### src/rtl/rfphoenix_pkg.sv
`default_nettype none
// ============================================================================
// Module      : rfPhoenixPkg
// Description : Shared decode / fetch bus types for the rfPhoenix pipeline.
// Revision    : 1.0  initial issue-stage support
// ============================================================================
package rfPhoenixPkg;

    localparam int NREGS_DEFAULT = 64;

    typedef logic [5:0] RegIdx;

    typedef struct packed {
        logic [6:0]  opcode;
        RegIdx       Ra;
        RegIdx       Rb;
        RegIdx       Rc;
        RegIdx       Rt;
        logic        rfwr;
        logic        sync;
        logic [15:0] imm;
    } DecodeBus;

    typedef struct packed {
        logic [31:0] pc;
        logic [31:0] insn;
    } InstructionFetchbuf;

endpackage
`default_nettype wire

### src/rtl/rfphoenix_issue_scoreboard.sv
`default_nettype none
// ============================================================================
// Module      : rfphoenix_scoreboard
// Description : Register-busy vector with set/clear ports and hazard compare.
// Revision    : 1.0  initial
// ============================================================================
module rfphoenix_scoreboard #(
    parameter int NREGS = 64,
    localparam int IW   = $clog2(NREGS)
) (
    input  logic             clk,
    input  logic             rst,
    input  logic             clr_v,
    input  logic [IW-1:0]    clr_idx,
    input  logic             set_v,
    input  logic [IW-1:0]    set_idx,
    input  logic [IW-1:0]    ra,
    input  logic [IW-1:0]    rb,
    input  logic [IW-1:0]    rc,
    input  logic [IW-1:0]    rt,
    input  logic             rfwr,
    input  logic             sync,
    output logic [NREGS-1:0] busy,
    output logic             hazard
);

    logic [NREGS-1:0] busy_q;
    logic [NREGS-1:0] busy_d;
    logic             w_src_haz;
    logic             w_waw_haz;
    logic             w_sync_haz;

    // Set is applied after clear so a same-cycle set on the cleared register wins.
    always_comb begin
        busy_d = busy_q;
        if (clr_v) begin
            busy_d[clr_idx] = 1'b0;
        end
        if (set_v) begin
            busy_d[set_idx] = 1'b1;
        end
        busy_d[0] = 1'b0;
    end

    always_ff @(posedge clk or posedge rst) begin
        if (rst) begin
            busy_q <= '0;
        end else begin
            busy_q <= busy_d;
        end
    end

    assign w_src_haz  = busy_q[ra] | busy_q[rb] | busy_q[rc];
    assign w_waw_haz  = rfwr & busy_q[rt];
    assign w_sync_haz = sync & (|busy_q);
    assign hazard     = w_src_haz | w_waw_haz | w_sync_haz;
    assign busy       = busy_q;

endmodule
`default_nettype wire

### src/rtl/rfphoenix_issue.sv
`default_nettype none
// ============================================================================
// Module      : rfphoenix_issue
// Description : In-order issue stage: scoreboard hazard check, single output
//               register with valid/ready handshake, stall counter.
// Revision    : 1.0  initial
// ============================================================================
module rfphoenix_issue
    import rfPhoenixPkg::*;
#(
    parameter int NREGS = rfPhoenixPkg::NREGS_DEFAULT,
    localparam int IW   = $clog2(NREGS)
) (
    input  logic                clk,
    input  logic                rst,
    input  logic                q_v,
    input  DecodeBus            q_dec,
    input  InstructionFetchbuf  q_ifb,
    output logic                q_rd,
    output logic                ex_v,
    output DecodeBus            ex_dec,
    output InstructionFetchbuf  ex_ifb,
    input  logic                ex_rdy,
    input  logic                wb_v,
    input  logic [IW-1:0]       wb_tgt,
    input  logic                flush,
    output logic [NREGS-1:0]    sb_busy,
    output logic [31:0]         stall_cnt
);

    localparam logic [31:0] c_STALL_MAX = 32'hFFFF_FFFF;

    logic                w_hazard;
    logic                w_fire;
    logic                w_set_v;
    logic                ex_v_q;
    logic                ex_v_d;
    DecodeBus            ex_dec_q;
    DecodeBus            ex_dec_d;
    InstructionFetchbuf  ex_ifb_q;
    InstructionFetchbuf  ex_ifb_d;
    logic [31:0]         stall_cnt_q;
    logic [31:0]         stall_cnt_d;

    rfphoenix_scoreboard #(
        .NREGS (NREGS)
    ) u_scoreboard (
        .clk     (clk),
        .rst     (rst),
        .clr_v   (wb_v),
        .clr_idx (wb_tgt),
        .set_v   (w_set_v),
        .set_idx (IW'(q_dec.Rt)),
        .ra      (IW'(q_dec.Ra)),
        .rb      (IW'(q_dec.Rb)),
        .rc      (IW'(q_dec.Rc)),
        .rt      (IW'(q_dec.Rt)),
        .rfwr    (q_dec.rfwr),
        .sync    (q_dec.sync),
        .busy    (sb_busy),
        .hazard  (w_hazard)
    );

    // Gated by rst so the FIFO never sees a pop while both sides are in reset.
    assign w_fire  = q_v & ~w_hazard & (~ex_v_q | ex_rdy) & ~flush & ~rst;
    assign w_set_v = w_fire & q_dec.rfwr & (q_dec.Rt != '0);
    assign q_rd    = w_fire;

    always_comb begin
        ex_v_d   = ex_v_q;
        ex_dec_d = ex_dec_q;
        ex_ifb_d = ex_ifb_q;
        if (flush) begin
            ex_v_d = 1'b0;
        end else if (w_fire) begin
            ex_v_d   = 1'b1;
            ex_dec_d = q_dec;
            ex_ifb_d = q_ifb;
        end else if (ex_rdy) begin
            ex_v_d = 1'b0;
        end
    end

    always_comb begin
        stall_cnt_d = stall_cnt_q;
        if (q_v & w_hazard & (stall_cnt_q != c_STALL_MAX)) begin
            stall_cnt_d = stall_cnt_q + 32'd1;
        end
    end

    always_ff @(posedge clk or posedge rst) begin
        if (rst) begin
            ex_v_q      <= 1'b0;
            ex_dec_q    <= '0;
            ex_ifb_q    <= '0;
            stall_cnt_q <= '0;
        end else begin
            ex_v_q      <= ex_v_d;
            ex_dec_q    <= ex_dec_d;
            ex_ifb_q    <= ex_ifb_d;
            stall_cnt_q <= stall_cnt_d;
        end
    end

    assign ex_v      = ex_v_q;
    assign ex_dec    = ex_dec_q;
    assign ex_ifb    = ex_ifb_q;
    assign stall_cnt = stall_cnt_q;

endmodule
`default_nettype wire

### config.mk
export PLATFORM = ihp-sg13g2
export DESIGN_NAME = rfphoenix_issue
export DESIGN_NICKNAME = d
export VERILOG_FILES = /design/src/rtl/rfphoenix_pkg.sv /design/src/rtl/rfphoenix_issue_scoreboard.sv /design/src/rtl/rfphoenix_issue.sv
export SDC_FILE = /design/constraint.sdc
export NUM_CORES = 1
export LEC_CHECK = 0
export BUFFER_PORTS_ARGS = -buffer_cell sg13g2_buf_2
export CAP_MARGIN = 20
export CORE_MARGIN = 20
export CORE_UTILIZATION = 45
export DETAILED_ROUTE_END_ITERATION = 16
export HOLD_SLACK_MARGIN = 0.06
export MAX_ROUTING_LAYER = Metal4
export PLACE_DENSITY = 0.77
export SETUP_SLACK_MARGIN = 0.2
export SLEW_MARGIN = 30
export SYNTH_ARGS = -nofsm -noshare
export SYNTH_HDL_FRONTEND = slang
export SYNTH_SLANG_ARGS = --single-unit
### constraint.sdc
create_clock -name clk -period 6.2 [get_ports clk]
set_input_delay 1.24 -clock clk [delete_from_list [all_inputs] [get_ports clk]]
set_output_delay 1.24 -clock clk [all_outputs]
set_load 0.01 [all_outputs]
Yosys cells after proc, flatten, opt, wreduce, memory -nomap -nowiden
Index checks and enable logic that the tools add are counted.
Widths: inputs -> output; s select.
{"block": "word_totals", "register_bits": 209, "latch_bits": 0, "ram_bits": 0, "romBits": 0, "inputBits": 125, "elab_cells": 67, "memories": 0}
{"block": "classes", "addsub": 1, "n_mul": 0, "div": 0, "order_cmp": 7, "n_eq_ne": 1, "shifts": 0, "mux": 17, "bitwise": 22, "reduce_logical": 6}
{"operator": "$mux 64", "n": 2}
{"operator": "$and 64x64->64", "n": 1}
{"operator": "$not 64->64", "n": 1}
{"operator": "$or 64x64->64", "n": 1}
{"operator": "$reduce_or 63->1", "n": 1}
{"operator": "$lt 6x7->1 const B", "n": 5}
{"operator": "$add 32x1->32 const B", "n": 1}
{"operator": "$ne 32x32->1 const B", "n": 1}
{"operator": "$bmux 1 s6", "n": 4}
{"operator": "$demux 1 s6", "n": 2}
{"operator": "$ge 6x1->1 const B", "n": 2}
{"operator": "$and 1x1->1", "n": 10}
{"operator": "$mux 1", "n": 9}
{"operator": "$reduce_bool 6->1", "n": 1}
{"operator": "$or 1x1->1", "n": 5}
{"operator": "$not 1->1", "n": 4}
{"operator": "$reduce_bool 3->1", "n": 1}
{"operator": "$logic_and 1x1->1", "n": 2}
{"operator": "$reduce_and 2->1", "n": 1}

Depth between registers and ports, before layout
Gate-level depths: netlist (run 1).
{"block": "depth", "ltp_word": 14, "ltp_mapped": 17}

Modules after synthesis
Synthesis (run 1) repeated with hierarchy kept, for this count alone.
{"block": "unflattened", "hier_cells": 850, "area_unflattened_um2": 19566.4}
{"module": "rfphoenix_issue", "instances": 1, "cells_each": 408, "area_each_um2": 10703.1, "seq_area_each_um2": 7152.4}
{"module": "rfphoenix_scoreboard", "instances": 1, "cells_each": 442, "area_each_um2": 8863.2, "seq_area_each_um2": 3086.3}

Worst setup path after synthesis (run 1)
No wires, ideal clock.
{"block": "synth_path", "path_type": "input -> output", "start": "in q_dec[38] in the netlist's numbering", "end": "out q_rd", "arrival_time_ps": 2576, "t_required_ps": 4960, "setup_slack_ps": 2384, "stages": 14, "n_path_buf": 5, "cell_sequence": "buf_4 buf_8 mux4_1 a22oi_1 and4_1 nor4_1 a221oi_1 nand4_1 nand2b_1 buf_4 or2_1 buf_4 inv_8 buf_8"}
{"block": "synth_via", "elab_chain_cells": 11}
{"element": "start, declared", "line_no": "rfphoenix_issue.sv:17", "rtl": "input DecodeBus q_dec,"}
{"element": "$bmux 1 s6", "line_no": "rfphoenix_issue_scoreboard.sv:53", "rtl": "assign w_src_haz = busy_q[ra] | busy_q[rb] | busy_q[rc];"}
{"element": "$mux 1 (not written as such)", "line_no": "rfphoenix_issue_scoreboard.sv:53"}
{"element": "$or 1x1->1 (2 in series)", "line_no": "rfphoenix_issue_scoreboard.sv:53"}
{"element": "$or 1x1->1 (2 in series)", "line_no": "rfphoenix_issue_scoreboard.sv:56", "rtl": "assign hazard = w_src_haz | w_waw_haz | w_sync_haz;"}
{"element": "$not 1->1", "line_no": "rfphoenix_issue.sv:65", "rtl": "assign w_fire = q_v & ~w_hazard & (~ex_v_q | ex_rdy) & ~flush & ~rst;"}
{"element": "$and 1x1->1 (4 in series)", "line_no": "rfphoenix_issue.sv:65"}
{"element": "end, declared", "line_no": "rfphoenix_issue.sv:19", "rtl": "output logic q_rd,"}
Every way passes these cells. The select of a mux whose other input is x is not followed.

Final worst setup path (run 1)
{"block": "layout_path", "start": "in q_dec[18] in the netlist's numbering", "end": "out q_rd"}
{"block": "layout_via", "elab_chain_cells": 10}
{"element": "$bmux 1 s6", "line_no": "rfphoenix_issue_scoreboard.sv:54", "rtl": "assign w_waw_haz = rfwr & busy_q[rt];"}
{"element": "$mux 1 (not written as such)", "line_no": "rfphoenix_issue_scoreboard.sv:54"}
{"element": "$and 1x1->1", "line_no": "rfphoenix_issue_scoreboard.sv:54"}
{"element": "$or 1x1->1 (2 in series)", "line_no": "rfphoenix_issue_scoreboard.sv:56"}
{"element": "$not 1->1", "line_no": "rfphoenix_issue.sv:65"}
{"element": "$and 1x1->1 (4 in series)", "line_no": "rfphoenix_issue.sv:65"}
Every way passes these cells. The select of a mux whose other input is x is not followed.

==> out/summary.txt, run 1 <==
Ranking of synthesized cells by area -> dfrbpq_1 (48%), mux2_1 (12%), mux4_1 (9.0%)
Vias in the first global route -> 9,666
Pins over their fanout limit -> 0
Max_cap viols -> 0
Tcrit/Tclk final -> 0.756
Max-slew violations -> 0
CTS Buf Count -> 32
Final wirelength -> 55,600 µm
Cell taking the most area after synthesis -> dfrbpq_1
Mapped Area -> 21,200 µm²
Mapped Nets -> 1,166
Antenna Cells -> 0
Flop2flop setup slack -> 2.80 ns
Site Rows -> 56
Seq/Total Area, Yosys -> 0.482
Post-CTS Resized -> 0
Crit. End Element -> output port
Reg2reg path depth -> 14
Total die area -> 66,100 µm²
Max-slew headroom -> 0.662
DRC viols -> 0
H-tree depth -> 2
First-pass GRT wire length -> 78,400 µm
Hold Crit Class -> reg -> reg
Initial DRT Pass Iterations -> 7
DR vias -> 9,643
P&R area growth vs syn -> 16.2%
Crit path from -> q_dec[18]
First-iteration detailed-routing DRC count -> 706
Critical Path End -> q_rd
RSZ-0062 raised after global routing -> false
Post-synth top area share -> 0.482
Clock root buffer -> buf_8
Post-synth top cells -> dfrbpq_1 (209), mux2_1 (146), o21ai_1 (141), nand2_1 (85), buf_1 (62)
Clock buffer depth -> 3
Syn. warnings -> 1
Power per cell area -> 168 nW/µm²
Overflow after GRT -> 0
Post-synth cell types -> 32
Layout net count -> 1,490
Worst-Margin Slew -> 0.847 ns
Initial Utilization -> 0.462
TNS Setup -> 0 ns
Final antenna-violating net count -> 0
Flops & latches, synth -> 209
Clock Skew -> 0.0217 ns
Share of post-route cells with drive strength above 1 -> 0.271
Post-detail-place hpwl -> 43,500 µm
FF-to-FF Start -> u_scoreboard.busy[44]$_DFF_PP0_
Placed Cells -> 1,331
GPL Wtd Cong -> 0.750
Worst hold margin -> 0.288 ns
Top FF cell, synth -> dfrbpq_1
Worst skew pair latency -> 0.31 ns
Status -> finished clean
Post-CTS Setup Repair Bufs -> 0
GRT Resource Usage Total -> 0.145
Finished Layout Cells -> 1,366
Die Span Y -> 257 µm
Via/cell ratio -> 7.06
I/O pin cnt -> 336
Port bufs -> 334
Worst-path clk slew -> 0.03 ns
DIE WIDTH -> 257 µm
Post-CTS Hold Buffers -> 0
Leakage -> 1510 nW
Crit path kind -> in -> out
Syn_area_per_cell -> 20.4 µm²
CP required -> 4.96 ns
N_taps -> 0
Worst vdd ir -> 1210 µV
Clock sink total -> 209
Top-count cell post-synth -> dfrbpq_1
Core area -> 45,900 µm²
Worst Path Max Fanout -> 8
Wire length per cell -> 40.7 µm
Crit path DAT -> 3.44 ns
CTS tree -> done
Largest net degree at the start of global routing -> 9
Worst reg2reg path endpoint -> ex_ifb[40]$_DFFE_PP0P_
Initial antenna violation count -> 0
Minimum clock period -> 4.68 ns
Max Clk Rate -> 213 MHz
Nature of the critical path startpoint -> input pin
Gate count of the mapped netlist -> 1,041
Final hold violations -> 0
Final setup viols -> 0
-- power breakdown --
group | total, mW | switching (mW) | internal, mW
clock | 1.13 | 0.392 | 0.735
sequential | 2.33 | 0.118 | 2.22
combinational | 0.671 | 0.305 | 0.365
-- flip-flops by register name, summed over array words and instances, names as in the netlist --
signal,count
u_scoreboard.busy,63
ex_dec,49
ex_ifb,64
ex_v,1
stall_cnt,32
-- critical path: stages --
cell and delay [ns]:
buf_2 0.12, buf_2 0.14, buf_1 0.17, buf_1 0.21, mux2_1 0.20, a221oi_1 0.14, a21oi_1 0.07, o21ai_1 0.12
nand4_1 0.15, o21ai_1 0.19, nand2b_1 0.23, or2_1 0.31, inv_8 0.06, buf_2 0.10
-- worst min-delay path by stage --
stage,endpoint,slack (ns),depth (start not counted),start
3_3_place_gp,stall_cnt[17]$_DFFE_PP0P_,0.28,1,stall_cnt[17]$_DFFE_PP0P_
3_5_place_dp,stall_cnt[20]$_DFFE_PP0P_,0.28,1,stall_cnt[20]$_DFFE_PP0P_
5_1_grt,stall_cnt[20]$_DFFE_PP0P_,0.30,1,stall_cnt[20]$_DFFE_PP0P_
4_1_cts,stall_cnt[29]$_DFFE_PP0P_,0.29,1,stall_cnt[29]$_DFFE_PP0P_
2_1_floorplan,stall_cnt[7]$_DFFE_PP0P_,0.29,1,stall_cnt[7]$_DFFE_PP0P_
6_report,stall_cnt[20]$_DFFE_PP0P_,0.29,1,stall_cnt[20]$_DFFE_PP0P_
-- through the flow --
step	total power [mW]	cell area, µm²	worst slack, ns	utilization
final	4.13	24700	1.52	0.537
after detailed placement	3.02	23200	1.34	0.506
after floorplan	2.69	21200	1.21	-
after CTS	4.15	24700	1.57	0.537
after global routing	4.26	24700	1.38	0.537
after global placement	3.01	23200	1.41	0.506
-- cell type report --
class / count / area (µm²)
Clock buffer: 34 / 1430
Clock inverter: 1 / 5.44
Fill cell: 2433 / 21300
Inverter: 13 / 83.5
Multi-Input combinational cell: 672 / 9120
Sequential cell: 209 / 10200
Tie cell: 1 / 7.26
Timing Repair Buffer: 436 / 3770
-- cell families after synthesis --
family	share of synthesized area
AO/OA/AOI/OAI	0.0769
XOR/XNOR	0.0205
buffers and inverters	0.0878
flip-flops	0.482
multiplexers	0.215
other	0.000342
AND/OR/NAND/NOR	0.117
-- cells in the final DEF, fill, tap and decap left out, drive strengths merged --
cell type,instances
and3,10
or2,2
nand4,28
nand3,23
xnor2,29
a221oi,7
mux4,50
dfrbpq,209
and4,12
a21oi,11
buf,470
or3,1
nor4,19
nand2b,12
and2,20
nand3b,4
or4,1
tielo,1
nor2b,22
nor3,12
mux2,146
xor2,1
o21ai,141
nor2,22
a22oi,14
nand2,85
inv,14
-- per-layer routing --
layer / vias to the layer above / wire [µm] / global-route usage / part of all wire
Metal2: 4578 / 26500 / 0.246 / 0.48
Metal4: 0 / 3120 / 0.00666 / 0.056
Metal1: 4580 / - / - / -
Metal5: - / 0 / - / 0
Metal3: 485 / 25900 / 0.174 / 0.47
Power figures use the tool's default switching activity.
==> inputs of run 2 (changes only) <==
ABC_AREA = 1   (was default)
clock period = 4.7 ns   (was 6.2 ns; I/O delays follow)
==> run 2 against run 1 <==
Against the previous run: area after synthesis is 1.5% lower; synthesized cell count is 31% higher; sequential power grew 31%; critical path depth grew 3; first-iteration DRC count up 16%; hold slack got worse by 0.0030 ns; via count rose by 24%; global-route usage is 1.6 points higher; cell area increased by 2.8%; count of clock-buffer cells in the layout is the same; register-to-register slack worse by 1.3 ns; utilization up 2.0 points; critical path type unchanged; critical endpoint unchanged; largest power group unchanged.
==> out/summary.txt, run 2 <==
TNS Setup -> 0 ns (unchanged)
Hold Crit Class -> reg -> reg
Syn_area_per_cell -> 15.3 µm² (-25%)
Clock root buffer -> buf_8
Initial Utilization -> 0.459 (-0.00293)
Final hold violations -> 0 (unchanged)
Tcrit/Tclk final -> 0.799
GRT busiest layer -> Metal2
Gate count of the mapped netlist -> 1,364 (+31%)
Int Power -> 4.29 mW (+29%)
Clock buffer depth -> 3 (unchanged)
Seq/Total Area, Yosys -> 0.490 (+0.00743)
Vias in the first global route -> 11,400 (+18%)
Total die area -> 65,300 µm² (-1.3%)
H-tree depth -> 2 (unchanged)
Logic pwr share -> 0.162 (about the same)
Mapped Area -> 20,900 µm² (-1.5%)
First-iteration detailed-routing DRC count -> 822 (+16%)
Core area -> 45,500 µm² (-0.88%)
Sequential Power Share -> 0.563 (-0.002)
Pins over their fanout limit -> 0 (unchanged)
CP cell instances -> buf_2, inv_1, nor2_1, nand2_1, inv_1, buf_1, buf_1, a22oi_1, nand4_1, and2_1, nor3_1, a21oi_1, nor3_1, nand3_1, buf_1, inv_1, buf_2
Syn. warnings -> 1 (unchanged)
Initial antenna violation count -> 0 (unchanged)
Die Span Y -> 256 µm (-0.64%)
DR vias -> 12,000 (+24%)
Worst vdd ir -> 2620 µV (+120%)
Worst hold margin -> 0.285 ns (-0.00300 ns)
Status -> finished clean
Worst skew pair latency -> 0.31 ns (about the same)
GRT Resource Usage Total -> 0.161 (+0.0164)
Minimum clock period -> 3.75 ns
Port bufs -> 334 (unchanged)
CP max-delay cell -> buf_1
Crit. End Element -> output port
GPL Wtd Cong -> 0.774 (+3.1%)
Most frequent cells in the layout -> buf_2 (334), o21ai_1 (240), dfrbpq_1 (209)
Cell taking the most area after synthesis -> dfrbpq_1
Ranking of synthesized cells by area -> dfrbpq_1 (49%), o21ai_1 (10%), mux2_1 (7.6%)
Worst Path Buf+Inv -> 8 (+2)
Initial DRT Pass Iterations -> 5 (-2)
Share of post-route cells with drive strength above 1 -> 0.228 (-0.0434)
Power per cell area -> 214 nW/µm² (+28%)
CTS Buf Count -> 32 (unchanged)
Largest net degree at the start of global routing -> 9 (unchanged)
DIE WIDTH -> 256 µm (-0.64%)
Max-slew violations -> 0 (unchanged)
Grt Metal3 use -> 0.206 (+0.0323)
Top-count cell post-synth -> o21ai_1
Clock sink total -> 209 (unchanged)
Site Rows -> 56 (unchanged)
Crit path kind -> in -> out
Clock power share -> 0.275 (+0.002)
Overflow after GRT -> 0 (unchanged)
N_taps -> 0 (unchanged)
DRC viols -> 0 (unchanged)
Most common cell after layout, fill and taps aside -> buf_2
Post-synth top cells -> o21ai_1 (240), dfrbpq_1 (209), nand2_1 (197), inv_1 (114), buf_1 (113)
Pwr Total -> 5.43 mW (+31%)
First-pass GRT wire length -> 87,700 µm (+12%)
P&R area growth vs syn -> 21.3%
Post-synth top area share -> 0.490 (+0.00743)
CP required -> 3.76 ns (-1.20 ns)
Nature of the critical path startpoint -> input pin
Post-CTS Resized -> 0 (unchanged)
Post-CTS Setup Repair Bufs -> 0 (unchanged)
Clock Skew -> 0.0115 ns (-0.0102 ns)
Crit-path leading delay family -> buffers and inverters
Flops & latches, synth -> 209 (unchanged)
GR Util Metal2 -> 0.260 (+0.0134)
Post-CTS Hold Buffers -> 0 (unchanged)
Post-synth cell types -> 29 (-9.4%)
Metal4 Use GR -> 0.00553 (-0.00113)
Worst Path Max Fanout -> 8 (unchanged)
Max Clk Rate -> 266 MHz
Worst-Margin Slew -> 0.705 ns (-0.142 ns)
Worst-path clk slew -> 0.03 ns (about the same)
Final setup viols -> 0 (unchanged)
RSZ-0062 raised after global routing -> false
Crit-path max cell delay -> 0.20 ns (-0.11 ns)
Max_cap viols -> 0 (unchanged)
Via/cell ratio -> 6.86 (-2.9%)
Final wirelength -> 60,900 µm (+9.6%)
Antenna Cells -> 0 (unchanged)
CTS tree -> done
Wire length per cell -> 34.9 µm (-14%)
Leakage -> 1430 nW (-4.7%)
Switching power -> 1.14 mW (+39%)
Top FF cell, synth -> dfrbpq_1
Post-detail-place hpwl -> 48,800 µm (+12%)
Layout net count -> 1,869 (+25%)
Final antenna-violating net count -> 0 (unchanged)
Max-slew headroom -> 0.719 (+0.0567)
Max reg flops -> 64 (unchanged)
Switching share of total power -> 0.209 (+0.0121)
I/O pin cnt -> 336 (unchanged)
Mapped Nets -> 1,489 (+28%)
Crit path DAT -> 2.81 ns (-0.63 ns)
==> run 2: layout make-up <==
class                      instances  area (µm²)
timing repair buffer             467        4000
clock buffer                      34        1430
multi-input combinational        919        9050
sequential                       209       10200
clock inverter                     1        5.44
tie                                1        7.26
inverter                         114         622
fill                            2454       20200
==> run 2: cell families after synthesis <==
group / Yosys count / share of synthesized area
compound gates: 379 / 0.167
xor+xnor: 14 / 0.00972
other cells: 1 / 0.000347
flops: 209 / 0.490
buf+inv: 235 / 0.0768
simple gates: 439 / 0.180
mux: 87 / 0.0755
==> run 2: per-layer routing <==
| layer | vias up | part of all wire | routed length (µm) |
|---|---|---|---|
| Metal4 | 0 | 0.075 | 4570 |
| Metal2 | 5600 | 0.42 | 25700 |
| Metal1 | 5585 | - | - |
| Metal5 | - | 0 | 0 |
| Metal3 | 778 | 0.50 | 30600 |
==> run 2: power by group through the flow <==
stage | Clock, mW | Sequential, mW | Combinational, mW
after floorplan | 0 | 3.12 | 0.333
after global routing | 1.56 | 3.08 | 0.938
after CTS | 1.49 | 3.06 | 0.876
final | 1.49 | 3.06 | 0.879
after detailed placement | 0 | 3.07 | 0.863
after global placement | 0 | 3.06 | 0.855
==> run 2: final timing paths <==
check | endpoint | slack [ns] | start | cells past startpoint
max in group asynchronous | ex_ifb[3]$_DFFE_PP0P_ | 2.72 | rst | 7
hold / removal | ex_dec[37]$_DFFE_PP0P_ | 0.28 | ex_dec[37]$_DFFE_PP0P_ | 2
setup reg to reg | stall_cnt[7]$_DFFE_PP0P_ | 1.49 | stall_cnt[0]$_DFFE_PP0P_ | 16
hold reg to reg | ex_dec[37]$_DFFE_PP0P_ | 0.28 | ex_dec[37]$_DFFE_PP0P_ | 2
min in group asynchronous | stall_cnt[23]$_DFFE_PP0P_ | 1.05 | rst | 3
setup / recovery | q_rd | 0.95 | q_dec[20] | 17
==> run 2: tightest hold or removal path, cell delays in order (launching register included) <==
cell and delay (ns):
dfrbpq_1 0.17, nand2_1 0.04, o21ai_1 0.04
==> run 2: metrics by stage <==
step	worst slack (ns)	utilization	instance area, µm²	instances
global placement	0.994	0.525	23900	1710
detailed placement	0.893	0.525	23900	1710
global route	0.803	0.557	25400	1745
finish	0.946	0.557	25400	1745
CTS	1.02	0.557	25400	1745
floorplan	1.29	-	20900	1364
